[src/rtl/uart_tx_frame.sv]
// Parametrised UART transmitter: configurable width, parity and stop bits,
// with a one-entry holding register for gap-free back-to-back frames.
module uart_tx_frame #(
  parameter int DATA_BITS  = 8,
  parameter int PARITY     = 0,
  parameter int STOP_BITS  = 1,
  parameter int OVERSAMPLE = 16
) (
  input  logic                 clk_i,
  input  logic                 rst_n_i,
  input  logic                 tick_i,
  input  logic                 valid_i,
  input  logic [DATA_BITS-1:0] data_i,
  output logic                 ready_o,
  output logic                 txd_o,
  output logic                 busy_o,
  output logic                 done_o
);

  localparam int TW = $clog2(OVERSAMPLE);
  localparam logic [TW-1:0] TLAST = TW'(OVERSAMPLE - 1);
  localparam logic [3:0] DLAST = 4'(DATA_BITS - 1);
  localparam logic [3:0] SLAST = 4'(STOP_BITS - 1);

  if (DATA_BITS < 5 || DATA_BITS > 9) begin : g_bad_data_bits
    $error("uart_tx_frame: DATA_BITS must be 5..9");
  end
  if (PARITY < 0 || PARITY > 2) begin : g_bad_parity
    $error("uart_tx_frame: PARITY must be 0, 1 or 2");
  end
  if (STOP_BITS < 1 || STOP_BITS > 2) begin : g_bad_stop_bits
    $error("uart_tx_frame: STOP_BITS must be 1 or 2");
  end
  if (OVERSAMPLE < 2 || OVERSAMPLE > 64) begin : g_bad_oversample
    $error("uart_tx_frame: OVERSAMPLE must be 2..64");
  end

  typedef enum logic [2:0] {
    IDLE,
    START,
    DATA,
    PAR,
    STOP
  } state_e;

  state_e                state_q, state_d;
  logic [TW-1:0]         tick_cnt_q, tick_cnt_d;
  logic [3:0]            bit_cnt_q, bit_cnt_d;
  logic [DATA_BITS-1:0]  shift_q, shift_d;
  logic [DATA_BITS-1:0]  hold_q, hold_d;
  logic                  hold_full_q, hold_full_d;
  logic                  par_q, par_d;
  logic                  txd_q, txd_d;
  logic                  busy_q, busy_d;
  logic                  done_q, done_d;
  logic                  accept;
  logic                  bit_end;
  logic                  launch;

  assign accept  = valid_i && !hold_full_q;
  assign bit_end = tick_i && (state_q != IDLE) &&
                   (tick_cnt_q == TLAST);

  always_comb begin
    state_d    = state_q;
    tick_cnt_d = tick_cnt_q;
    bit_cnt_d  = bit_cnt_q;
    shift_d    = shift_q;
    par_d      = par_q;
    done_d     = 1'b0;
    launch     = 1'b0;

    if (state_q != IDLE && tick_i) begin
      tick_cnt_d = bit_end ? '0 : tick_cnt_q + 1'b1;
    end

    unique case (state_q)
      IDLE: begin
        if (tick_i && hold_full_q) launch = 1'b1;
      end
      START: begin
        if (bit_end) begin
          state_d   = DATA;
          bit_cnt_d = '0;
        end
      end
      DATA: begin
        if (bit_end) begin
          shift_d   = shift_q >> 1;
          bit_cnt_d = bit_cnt_q + 4'd1;
          if (bit_cnt_q == DLAST) begin
            state_d   = (PARITY != 0) ? PAR : STOP;
            bit_cnt_d = '0;
          end
        end
      end
      PAR: begin
        if (bit_end) begin
          state_d   = STOP;
          bit_cnt_d = '0;
        end
      end
      STOP: begin
        if (bit_end) begin
          bit_cnt_d = bit_cnt_q + 4'd1;
          if (bit_cnt_q == SLAST) begin
            done_d    = 1'b1;
            bit_cnt_d = '0;
            if (hold_full_q) launch = 1'b1;
            else state_d = IDLE;
          end
        end
      end
      default: state_d = IDLE;
    endcase

    // parity is fixed at load time, not tracked from the shifting data
    if (launch) begin
      state_d    = START;
      tick_cnt_d = '0;
      bit_cnt_d  = '0;
      shift_d    = hold_q;
      par_d      = (PARITY == 1) ? ~^hold_q : ^hold_q;
    end

    hold_d      = accept ? data_i : hold_q;
    hold_full_d = accept ? 1'b1 : (launch ? 1'b0 : hold_full_q);
    busy_d      = (state_q != IDLE);

    unique case (state_d)
      START:   txd_d = 1'b0;
      DATA:    txd_d = shift_d[0];
      PAR:     txd_d = par_d;
      default: txd_d = 1'b1;
    endcase
  end

  always_ff @(posedge clk_i or negedge rst_n_i) begin
    if (!rst_n_i) begin
      state_q     <= IDLE;
      tick_cnt_q  <= '0;
      bit_cnt_q   <= '0;
      shift_q     <= '0;
      hold_q      <= '0;
      hold_full_q <= 1'b0;
      par_q       <= 1'b0;
      txd_q       <= 1'b1;
      busy_q      <= 1'b0;
      done_q      <= 1'b0;
    end else begin
      state_q     <= state_d;
      tick_cnt_q  <= tick_cnt_d;
      bit_cnt_q   <= bit_cnt_d;
      shift_q     <= shift_d;
      hold_q      <= hold_d;
      hold_full_q <= hold_full_d;
      par_q       <= par_d;
      txd_q       <= txd_d;
      busy_q      <= busy_d;
      done_q      <= done_d;
    end
  end

  assign ready_o = !hold_full_q;
  assign txd_o   = txd_q;
  assign busy_o  = busy_q;
  assign done_o  = done_q;

endmodule
[config.mk]
export PLATFORM = ihp-sg13g2
export DESIGN_NAME = uart_tx_frame
export DESIGN_NICKNAME = d
export VERILOG_FILES = /design/src/rtl/uart_tx_frame.sv
export SDC_FILE = /design/constraint.sdc
export NUM_CORES = 1
export LEC_CHECK = 0
export BUFFER_PORTS_ARGS = -buffer_cell sg13g2_buf_2
export CORE_ASPECT_RATIO = 1.2
export CORE_UTILIZATION = 45
export CTS_CLUSTER_SIZE = 6
export DETAILED_ROUTE_END_ITERATION = 8
export MAX_ROUTING_LAYER = Metal4
export PLACE_DENSITY_LB_ADDON = 0.08
export SLEW_MARGIN = 5
export SYNTH_ARGS = -nofsm -noshare
export SYNTH_HDL_FRONTEND = slang
export SYNTH_SLANG_ARGS = --single-unit
[constraint.sdc]
create_clock -name clk_i -period 1.4 [get_ports clk_i]
set_input_delay 0.14 -clock clk_i [delete_from_list [all_inputs] [get_ports clk_i]]
set_output_delay 0.14 -clock clk_i [all_outputs]
set_load 0.05 [all_outputs]
After elaboration in Yosys (flattened, before gate mapping)
Index checks and enable logic that the tools add are counted.
Storage, ports and cells
  register bits after elaboration: 32
  output and inout bits: 4
  bits of input ports: 12
Cells by class
  equal/unequal tests: 12
  $add $sub $neg: 2
  muxes and demuxes: 34
  reductions and logical operators: 17
Operators with widths (number)
  $mux 4: 9
  $mux 3: 8
  $mux 8: 3
  $pmux 3 s5: 1
  $eq 3x2->1 const B: 4
  $pmux 4 s3: 1
  $mux 1: 10
  $add 4x1->4 const B: 2
  $reduce_bool 2->1: 4
  $reduce_xor 8->1: 1
  $eq 3x1->1 const B: 2
  $ne 3x3->1 const B: 2
  $eq 4x3->1 const B: 1
  $eq 4x4->1 const B: 1
  $logic_and 1x1->1: 4
  $logic_not 4->1: 1
  $reduce_and 4->1: 1
  $reduce_bool 4->1: 1
  $eq 3x3->1 const B: 1
  $logic_not 3->1: 1
  $ne 3x1->1 const B: 1
  $pmux 1 s3: 1
  $reduce_bool 3->1: 1
  $pmux 1 s2: 1
  3 further kinds: 3

Longest topological paths before layout
Gate-level depths: netlist (run 1).
  word-level depth: 8
  mapped depth: 7
  gate-level depth less buffers: 5

Worst setup path after synthesis (run 1)
OpenSTA, ideal clock, no wires.
  path type: reg-to-reg
  start point: register tick_cnt_q[0]
  end point: register shift_q[0]
  cell stages (with the launch flop): 6
  arrival time: 0.993 ns
  setup time: 0.122 ns
  data required time: 1.278 ns
  setup slack: 0.285 ns
  cells stage by stage: dfrbpq_1 -> nand3_1 -> buf_4 -> nor4_2 -> mux2_1 -> mux2_1
On the way
  word-level cells in the longest chain between the ends: 5
  elaborated cells between the ends (all ways): 7
  classes of those cells: 1 x eq/ne; 5 x mux; 1 x reduce/logical
Ends and longest elaborated chain
  from (decl): RTL line 47  | logic [TW-1:0] tick_cnt_q, tick_cnt_d;
  from (signal assigned): RTL line 152  | tick_cnt_q <= tick_cnt_d;
  $eq 4x4->1 (*): RTL line 62  | (tick_cnt_q == TLAST);
  $logic_and 1x1->1 (*): RTL line 61  | assign bit_end = tick_i && (state_q != IDLE) &&
  $mux 1 or $mux 8 (tied branches): RTL line 104, 88
  $pmux 1 s2 or $mux 8 (tied branches): RTL line 77  | unique case (state_q)
  $mux 8 (*): RTL line 118  | if (launch) begin
  via shift_d[0]: RTL line 49  | logic [DATA_BITS-1:0] shift_q, shift_d;
  to (signal assigned): RTL line 154  | shift_q <= shift_d;
  to (decl): RTL line 49
The timed path passes the listed nets; every way through them passes the cells marked *. The select of a mux whose other input is x is not followed.
A chain may end at the register's enable or synchronous reset.

Final worst setup path (run 1)
  start point: register bit_cnt_q[0]
  end point: register tick_cnt_q[3]
On the way
  word-level cells in the longest chain between the ends: 5
  elaborated cells between the ends (all ways): 6
  classes of those cells: 4 x mux; 2 x reduce/logical
Ends and longest elaborated chain
  from (decl): RTL line 48  | logic [3:0] bit_cnt_q, bit_cnt_d;
  from (signal assigned): RTL line 153  | bit_cnt_q <= bit_cnt_d;
  $logic_not 4->1 (*): RTL line 106  | if (bit_cnt_q == SLAST) begin
  $mux 1 (*): RTL line 106
  $mux 1 (*): RTL line 104  | if (bit_end) begin
  $pmux 1 s2 (*): RTL line 77
  $mux 4 or $reduce_bool 2->1 (tied branches)
Mark *: on every way between the ends. The rest lies on a longest branch, timed or not.

==> impl_metrics.toml, run 1 <==
[power]
finalPower_mw = 3.035
leakage_nw = 195.2
vdd_drop_max_uv = 5906
power_density_mw_per_mm2 = 952.2

[timing]
worst_pin_slew_ns = 0.4356
finalCriticalPeriod_ns = 1.273
slew_violations = 0
rsz0062_at_grt = "false"
fmax_mhz = 785.7
setup-tns-final_ns = 0
relSlewSlack_pct = 82.63
hold_viol_final = 0
holdWs_ns = 0.1082
fin_crit_sh_pct = 90.91
fin_skew_ns = 0.008653
fanout_violations = 0
setup_violations = 0

[global_route]
grt_max_degree = 9
grt_antenna_before_repair = 0
grt_first_pass_wirelength_um = 7027
overflow = 0
grt_pass1_vias = 1219
grt_use_total_pct = 6.729

[floorplanning]
core-area_sq_mm = 0.006067
start_util_pct = 48.12
rows = 22
die_h_um = 123.2
die_x_um = 108.5
ios = 16
die-area_sq_mm = 0.01337
tapcell.inserted = 0

[route]
first_pass_iters = 4
drt-initial-drc-count = 156
routed-wl-metal3_um = 1766
wl_per_cell_um = 22.56
metal4_length_um = 156
routed_wl_um = 4332
final_antenna_net_count = 0
drt-metal2-wl_um = 2409
vias_per_cell = 6.094
drc_errors = 0
vias = 1170

[yosys]
synthTopCellsByArea = "dfrbpq_1, mux2_1, o21ai_1, xnor2_1, a22oi_1"
syn_nets = 172
syn_inst = 160
yosys.area.top_type_share_pct = 53.70
synthDistinctLibCells = 25
synth-seq-cells = 32
ys_warn_count = 1
synth_top_cell_by_area = "dfrbpq_1"
postSynthAreaPerCell_sq_um = 18.25
syn_area_sq_mm = 0.002919
seq_area_frac_synth_pct = 53.70

[worst_hold_path]
hp-class = "primary input to register"

[final_layout]
insertedDiodeCount = 0
nFillCells = 347
layout.nets = 206
drive_above_1_share_pct = 15.63
layout_common_cells = "dfrbpq_1, o21ai_1, buf_2, inv_1, nor2_1"
area_growth_pct = 9.198
mostFrequentLayoutCell = "dfrbpq_1"

[clocking]
cts_tree = "built"
clk_latency_ns = 0.22
cts_resized = 0
clockBufferDepth = 2
cts.sinks = 32
htreeDepth = 3
cts-root-buf = "buf_4"
cts_made_buffers = 9
path_clk_slew_ns = 0.04
cts_hold_buf = 0

[critical_path]
critPathMaxFanout = 7
crit_path_end_kind = "register"
worstSetupPathType = "register to register"
startpoint_type = "register"
required_ns = 1.50
rrSetupSlack_ns = 0.13
critPathArrivalTime_ns = 1.37

[flow_run]
maxCapViolCount = 0

[placement]
place.gp.congestion = 0.5846
dp_hpwl_um = 3276
port_buffers = 15

[outcome]
outcome = "finished clean"
[state kept, by name, indices dropped and copies added (netlist names)]
signal,count
bit_cnt_q,4
busy_o,1
done_o,1
hold_full_q,1
hold_q,8
par_q,1
shift_q,8
state_q,3
tick_cnt_q,4
txd_o,1
[synth_stat cells (all sizes together)]
cell type,count
or4,1
nand3,3
nor4,5
nand2b,5
buf,5
dfrbpq,32
o21ai,18
nor2b,3
or2,5
and2,3
xnor2,9
nand2,10
nand4,1
or3,1
nor3,5
xor2,2
nor2,13
mux2,11
a22oi,10
inv,14
a21oi,4
[what timing repair did]
item                                    4_1_cts  5_1_grt
setup buffers                                 0        2
hold endpoints to repair                      0        0
endpoints found under the setup margin        0        4
[layout make-up]
cell class	instances	area [sq um]	share of cell area [%]
multi-input cells	109	1174	36.82
clock buffers	9	130.6	4.098
repair buffers	28	237.7	7.456
flip-flops and latches	32	1568	49.17
inverters	14	78.02	2.447
[path summary, 6_finish.rpt]
kind                                          startpoint                   endpoint  depth (start not counted)
worst max-delay path            bit_cnt_q[0]$_DFFE_PN0P_  tick_cnt_q[3]$_DFFE_PN0P_                          6
worst min register to register    shift_q[4]$_DFFE_PN0P_     shift_q[4]$_DFFE_PN0P_                          2
min in group asynchronous                        rst_n_i       state_q[0]$_DFF_PN0_                          1
worst min-delay path                           data_i[1]      hold_q[1]$_DFFE_PN0P_                          2
worst max register to register  bit_cnt_q[0]$_DFFE_PN0P_  tick_cnt_q[3]$_DFFE_PN0P_                          6
max in group asynchronous                        rst_n_i    hold_full_q$_DFFE_PN0P_                          3
[critical path: stages, from the launching register on]
cell and delay, ns:
dfrbpq_1 0.23, or4_1 0.28, nor4_2 0.14, or2_1 0.17, buf_1 0.15, buf_1 0.14
nor2_1 0.05
[logic make-up after synthesis]
| group | share of synthesized area [%] |
|---|---|
| and+or+nand+nor | 17.34 |
| AOI/OAI and AO/OA | 10.55 |
| DFF | 53.70 |
| buffers and inverters | 6.092 |
| xor gates and xnor gates | 5.470 |
| muxes | 6.837 |
[where the power goes]
| part | switching [mW] | total (mW) | internal (mW) |
|---|---|---|---|
| Sequential | 0.174 | 1.88 | 1.71 |
| Clock | 0.203 | 0.437 | 0.234 |
| Combinational | 0.346 | 0.718 | 0.372 |
| Total | 0.724 | 3.04 | 2.31 |
[metal layers]
| metal | up-vias | GRT usage [%] | part of all wire, % |
|---|---|---|---|
| Metal4 | 0 | 0.07123 | 3.6 |
| Metal3 | 37 | 7.147 | 41 |
| Metal2 | 494 | 12.82 | 56 |
| Metal5 | - | - | 0 |
| Metal1 | 639 | - | - |
[through the flow]
step / worst slack (ns) / area [sq um] / util [%] / instances
global route: 0.02884 / 3188 / 52.54 / 192
detailed placement: 0.1333 / 3035 / 50.03 / 181
finish: 0.1273 / 3188 / 52.54 / 192
CTS: 0.1221 / 3166 / 52.18 / 190
global placement: 0.1484 / 3035 / 50.03 / 181
floorplan: 0.2853 / 2919 / - / 160
No activity file was read; power rests on OpenSTA's default activity.
==> run 2, diff against run 1 <==
--- a/config.mk
+++ b/config.mk
@@ -5,6 +5,7 @@
 export SDC_FILE = /design/constraint.sdc
 export NUM_CORES = 1
 export LEC_CHECK = 0
+export ABC_AREA = 1
 export BUFFER_PORTS_ARGS = -buffer_cell sg13g2_buf_2
 export CORE_ASPECT_RATIO = 1.2
 export CORE_UTILIZATION = 45
==> run 2 against run 1 <==
  * Via count is 5.3% higher
  * Design area rose by 1.6%
  * Flip-flop and latch count unchanged
  * Worst setup slack improved by 0.030 ns
  * Clock skew is 0.0035 ns lower
  * Total power grew 12%
  * Hold slack lost 0.0074 ns
  * Highest routed layer unchanged
==> impl_metrics.toml, run 2 <==
[yosys]
synthDistinctLibCells = 24
yosys-mux-area-fraction_pct = 3.738
syn_nets = 194
synthMostInstantiatedCell = "nand2_1"
yosys.area.top_type_share_pct = 53.83
synthTopCellsByCount = "nand2_1, dfrbpq_1, inv_1"
ys_warn_count = 1
synth_compound_area_share_pct = 6.167
syn_inst = 182
synth_simple_gate_area_share_pct = 26.42
synth_top_cell_by_area = "dfrbpq_1"
postSynthAreaPerCell_sq_um = 16.00
synthTopCellsByArea = "dfrbpq_1, nand2_1, nand3_1, inv_1, mux2_1"
synth-xor-area-share_pct = 4.486
syn_area_sq_mm = 0.002912
synth_comb_area_leader = "simple AND/OR/NAND/NOR gates"
synth-seq-cells = 32
seq_area_frac_synth_pct = 53.83
ys.flop_type = "dfrbpq_1"

[critical_path]
critPathMaxFanout = 8
startpoint_type = "register"
crit_top_cell = "nand2_2"
worstSetupPathType = "register to register"
critPathArrivalTime_ns = 1.34
rr_startpoint = "bit_cnt_q[2]$_DFFE_PN0P_"
crit_path_end_kind = "register"
worst-path-buf-inv = 2
required_ns = 1.50
critPathSlowestCell = "dfrbpq_1"
crit_chain = "inv_1 > nand2_1 > nor2_2 > nand4_1 > nand2_2 > nand2_2 > buf_2 > nand2_2 > nor2_1 > a21oi_1"
slowest_delay_ns = 0.21
crit_family = "simple AND/OR/NAND/NOR gates"
crit_start = "bit_cnt_q[2]$_DFFE_PN0P_"

[timing]
fmax_mhz = 805.0
fin_crit_sh_pct = 88.73
slew_violations = 0
relSlewSlack_pct = 90.93
worst_pin_slew_ns = 0.2275
setup_violations = 0
setup-tns-final_ns = 0
finalCriticalPeriod_ns = 1.242
finalWorstSetupSlack_ns = 0.1578
fin_skew_ns = 0.005129
hold_viol_final = 0
fanout_violations = 0

[outcome]
outcome = "finished clean"

[route]
metal4_length_um = 82
final_antenna_net_count = 0
drt-metal2-wl_um = 2512
drc_errors = 0
wl_per_cell_um = 21.50
first_pass_iters = 4
drt-initial-drc-count = 76
vias = 1232
routed-wl-metal3_um = 2028
routed_wl_um = 4622
vias_per_cell = 5.730

[global_route]
overflow = 0
grt_first_pass_wirelength_um = 7711
grt_pass1_vias = 1316
grt_max_degree = 9
grt_use_total_pct = 7.483
grt_antenna_before_repair = 0

[floorplanning]
core-area_sq_mm = 0.006067
rows = 22
ios = 16
tapcell.inserted = 0
die_h_um = 123.1
die-area_sq_mm = 0.01335
die_x_um = 108.4
start_util_pct = 48.00

[power]
vdd_drop_max_uv = 10420
clockPowerShare_pct = 12.7
internal-power_mw = 2.462
leakage_nw = 193.1
swShare_pct = 27.85
power_density_mw_per_mm2 = 1054
pwr-share-seq_pct = 57.7
power.switching_mw = 0.9504
comb_power_share_pct = 29.5

[final_layout]
multi_input_area_sq_mm = 0.001188
top_regs = "hold_q (8), shift_q (8)"
layout.nets = 229
insertedDiodeCount = 0
mostFrequentLayoutCell = "nand2_1"
nFillCells = 346
area_growth_pct = 11.21
seqCellArea_sq_mm = 0.001568
postLayoutCoreUtil_pct = 53.38
drive_above_1_share_pct = 18.14
layout_common_cells = "nand2_1, dfrbpq_1, inv_1, buf_2, nand3_1"

[clocking]
cts_hold_buf = 0
clockBufferDepth = 2
cts-root-buf = "buf_4"
cts_made_buffers = 9
path_clk_slew_ns = 0.04
cts_tree = "built"
clk_latency_ns = 0.22
cts.sinks = 32
htreeDepth = 3

[placement]
place.gp.congestion = 0.5830
dp_hpwl_um = 3548
dp_slack_ns = 0.08940
port_buffers = 15

[flow_run]
maxCapViolCount = 0

[worst_hold_path]
hold_start = "data_i[7]"
hp-class = "primary input to register"
run 2: cell types whose count changed in the layout (fill, tap and decap cells not counted), sizes merged, moves of 2 or more:
cell / delta
nand4: +2
xnor2: -2
nor4: -5
mux2: -5
nand2: +33
nand3: +13
a22oi: -9
nand2b: -2
inv: +8
o21ai: -10
a21oi: +6
or2: -5
nor2: +4
run 2: what timing repair did:
item	4_1_cts	5_1_grt
setup buffers	0	3
gates resized for setup	0	1
endpoints found under the setup margin	0	12
run 2: metrics by stage:
| step | total power, mW | hold WS (ns) | area (sq um) | std cells |
|---|---|---|---|---|
| after floorplan | 2.742 | 0.2370 | 2912 | 182 |
| after global placement | 2.961 | 0.2819 | 3084 | 203 |
| after detailed placement | 2.988 | 0.2888 | 3084 | 203 |
| after CTS | 3.437 | 0.09305 | 3215 | 212 |
| after global routing | 3.633 | 0.09072 | 3239 | 215 |
| final | 3.412 | 0.1008 | 3239 | 215 |
run 2: area by class of cell:
class                   instances  share of cell area (%)
repair buffers                 27                   7.003
multi-input cells             125                   36.69
clock buffers                   9                   4.034
inverters                      22                   3.866
flip-flops and latches         32                   48.40
run 2: final timing paths:
kind	cells after the start	endpoint	slack, ns
max	10	bit_cnt_q[2]$_DFFE_PN0P_	0.16
max reg2reg	10	bit_cnt_q[2]$_DFFE_PN0P_	0.16
min in group asynchronous	1	hold_q[7]$_DFFE_PN0P_	0.12
min reg2reg	2	tick_cnt_q[3]$_DFFE_PN0P_	0.29
min	3	hold_q[7]$_DFFE_PN0P_	0.10
max in group asynchronous	3	bit_cnt_q[1]$_DFFE_PN0P_	0.79
run 2: metal layers:
metal   part of all wire [%]  vias up  global-route usage [%]
Metal4                   1.8        0                 0.03561
Metal3                    44       12                   8.281
Metal2                    54      542                   13.85
Metal1                     -      678                       -
Metal5                     0        -                       -
run 2: power by group through the flow:
stage | logic (mW) | clock network, mW | registers [mW]
after global routing | 1.14 | 0.489 | 2.01
after CTS | 1.01 | 0.453 | 1.98
final | 1.01 | 0.435 | 1.97
after floorplan | 0.789 | 0 | 1.95
after global placement | 0.980 | 0 | 1.98
after detailed placement | 0.997 | 0 | 1.99
run 2: logic make-up after synthesis:
family	Yosys count
xor gates and xnor gates	9
muxes	6
AOI/OAI and AO/OA	19
DFF	32
and+or+nand+nor	91
buffers and inverters	25
run 2: tightest hold or removal path: cells and delay by family:
family	cells	cell delay (ns)
buffers and inverters	1	0.05
AOI/OAI and AO/OA	1	0.04
and+or+nand+nor	1	0.03
==> run 3, diff against run 2 <==
--- a/config.mk
+++ b/config.mk
@@ -13,6 +13,7 @@
 export DETAILED_ROUTE_END_ITERATION = 8
 export MAX_ROUTING_LAYER = Metal4
 export PLACE_DENSITY_LB_ADDON = 0.08
+export SETUP_SLACK_MARGIN = 0.2
 export SLEW_MARGIN = 5
 export SYNTH_ARGS = -nofsm -noshare
 export SYNTH_HDL_FRONTEND = slang
==> run 3 against run 2 <==
  * Clock skew about the same
  * Via count increased by 7.4%
  * First-iteration DRC count decreased by 13%
  * Highest routed layer unchanged
  * Clock power about the same
  * Cell count increased by 9.3%
  * Combinational power increased by 9.9%
  * Total power increased by 3.7%
  * Largest cell class unchanged
  * Sequential power about the same
  * Design area increased by 6.5%
  * Critical path type unchanged
==> impl_metrics.toml, run 3 (same netlist as run 2, synthesis figures left out) <==
[outcome]
outcome = "finished clean"

[floorplanning]
rows = 22
die_h_um = 123.1
die-area_sq_mm = 0.01335
die_x_um = 108.4
start_util_pct = 48.00
core-area_sq_mm = 0.006067
tapcell.inserted = 0
ios = 16

[final_layout]
area_growth_pct = 18.44
mostFrequentLayoutCell = "nand2_1"
postLayoutCoreUtil_pct = 56.85
insertedDiodeCount = 0
final_area_sq_mm = 0.003449
drive_above_1_share_pct = 24.68
finalNonFillerCells = 235
layout_common_cells = "nand2_1, buf_1, dfrbpq_1, inv_1, buf_2"
layout.nets = 249
top_regs = "hold_q (8), shift_q (8)"

[timing]
fin_skew_ns = 0.005479
relSlewSlack_pct = 90.92
setup_violations = 0
fin_crit_sh_pct = 85.54
slew_violations = 0
setup-tns-final_ns = 0
fmax_mhz = 835.0
hold_viol_final = 0
rsz0062_at_grt = "true"
worst_pin_slew_ns = 0.2278
finalCriticalPeriod_ns = 1.198
fanout_violations = 0

[placement]
dp_hpwl_um = 3548
port_buffers = 15
place_inst = 203
placed_area_sq_mm = 0.003084
place.gp.congestion = 0.5830

[critical_path]
worstSetupPathType = "register to register"
required_ns = 1.50
critPathMaxFanout = 8
startpoint_type = "register"
crit_path_end_kind = "register"
rrSetupSlack_ns = 0.20
r2r_end = "shift_q[6]$_DFFE_PN0P_"
reg2regPathDepth = 11
rr_startpoint = "bit_cnt_q[0]$_DFFE_PN0P_"
critPathArrivalTime_ns = 1.30

[global_route]
grt_pass1_vias = 1321
grt_first_pass_wirelength_um = 7747
grt_antenna_before_repair = 0
grt_max_degree = 9
grt_use_total_pct = 7.515
overflow = 0

[clocking]
htreeDepth = 3
path_clk_slew_ns = 0.04
cts.sinks = 32
cts_tree = "built"
cts-root-buf = "buf_4"
cts_made_buffers = 9
clk_latency_ns = 0.22
clockBufferDepth = 2
cts_hold_buf = 0

[power]
leakage_nw = 181.1
vdd_drop_max_uv = 11240
power_density_mw_per_mm2 = 1026

[route]
vias_per_cell = 5.630
wl_per_cell_um = 21.18
first_pass_iters = 4
vias = 1323
routed-wl-metal3_um = 2095
metal4_length_um = 116
drt-initial-drc-count = 66
final_antenna_net_count = 0
routed_wl_um = 4977
drt-metal2-wl_um = 2765
drc_errors = 0

[worst_hold_path]
hold_start = "data_i[7]"
hp-class = "primary input to register"
min_delay_worst_endpoint = "hold_q[7]$_DFFE_PN0P_"
hold_depth = 3

[flow_run]
maxCapViolCount = 0
run 3: changes by cell type in the layout (fill, tap and decap cells not counted), sizes merged:
cell / before / now
buf: 36 / 56
run 3: worst max-delay path by stage:
stage                              from                  endpoint  slack, ns  cells after the start
5_1_grt            state_q[2]$_DFF_PN0_    shift_q[2]$_DFFE_PN0P_       0.09                     10
3_3_place_gp       state_q[0]$_DFF_PN0_  bit_cnt_q[2]$_DFFE_PN0P_       0.13                      9
2_1_floorplan      state_q[0]$_DFF_PN0_           txd_o$_DFF_PN1_       0.35                      9
6_report       bit_cnt_q[0]$_DFFE_PN0P_    shift_q[6]$_DFFE_PN0P_       0.20                     11
4_1_cts            state_q[2]$_DFF_PN0_  bit_cnt_q[0]$_DFFE_PN0P_       0.17                      9
3_5_place_dp   bit_cnt_q[0]$_DFFE_PN0P_  bit_cnt_q[0]$_DFFE_PN0P_       0.09                     10
run 3: what timing repair did:
| item | 4_1_cts | 5_1_grt |
|---|---|---|
| endpoints found under the setup margin | 16 | 16 |
| resized for setup | 1 | 21 |
| pin swaps | 2 | 6 |
| setup buffers | 3 | 20 |
run 3: through the flow:
| step | power, mW | worst slack [ns] | hold WS (ns) |
|---|---|---|---|
| 2_1_floorplan | 2.742 | 0.3517 | 0.2370 |
| 3_3_place_gp | 2.961 | 0.1349 | 0.2819 |
| 3_5_place_dp | 2.988 | 0.08940 | 0.2888 |
| 4_1_cts | 3.443 | 0.1687 | 0.09305 |
| 5_1_grt | 3.766 | 0.08723 | 0.09072 |
| 6_report | 3.540 | 0.2024 | 0.1007 |
run 3: critical path, stage by stage, from the launching register on:
cell	delay [ns]
dfrbpq_2	0.20
inv_1	0.05
nand2_2	0.06
nor2_2	0.08
nand4_1	0.18
nand2_2	0.10
nand2_2	0.09
buf_4	0.10
inv_4	0.04
nor2_2	0.06
nand2_1	0.04
nand3_1	0.06
run 3: per-layer routing:
layer	global-route usage [%]	up-vias	part of all wire (%)
Metal5	-	-	0
Metal4	0.03561	0	2.3
Metal3	8.281	18	42
Metal2	13.96	586	56
Metal1	-	719	-
run 3: area by class of cell:
type                       count  area (sq um)
clock buffer                   9         130.6
fill                         345          2618
inverter                      22         136.1
sequential                    32          1584
multi-input combinational    125          1203
timing repair buffer          47         395.5
run 3: power breakdown:
group	internal (mW)	switching, mW	total (mW)
sequential	1.81	0.182	1.99
clock	0.234	0.200	0.434
combinational	0.502	0.611	1.11
total	2.55	0.993	3.54
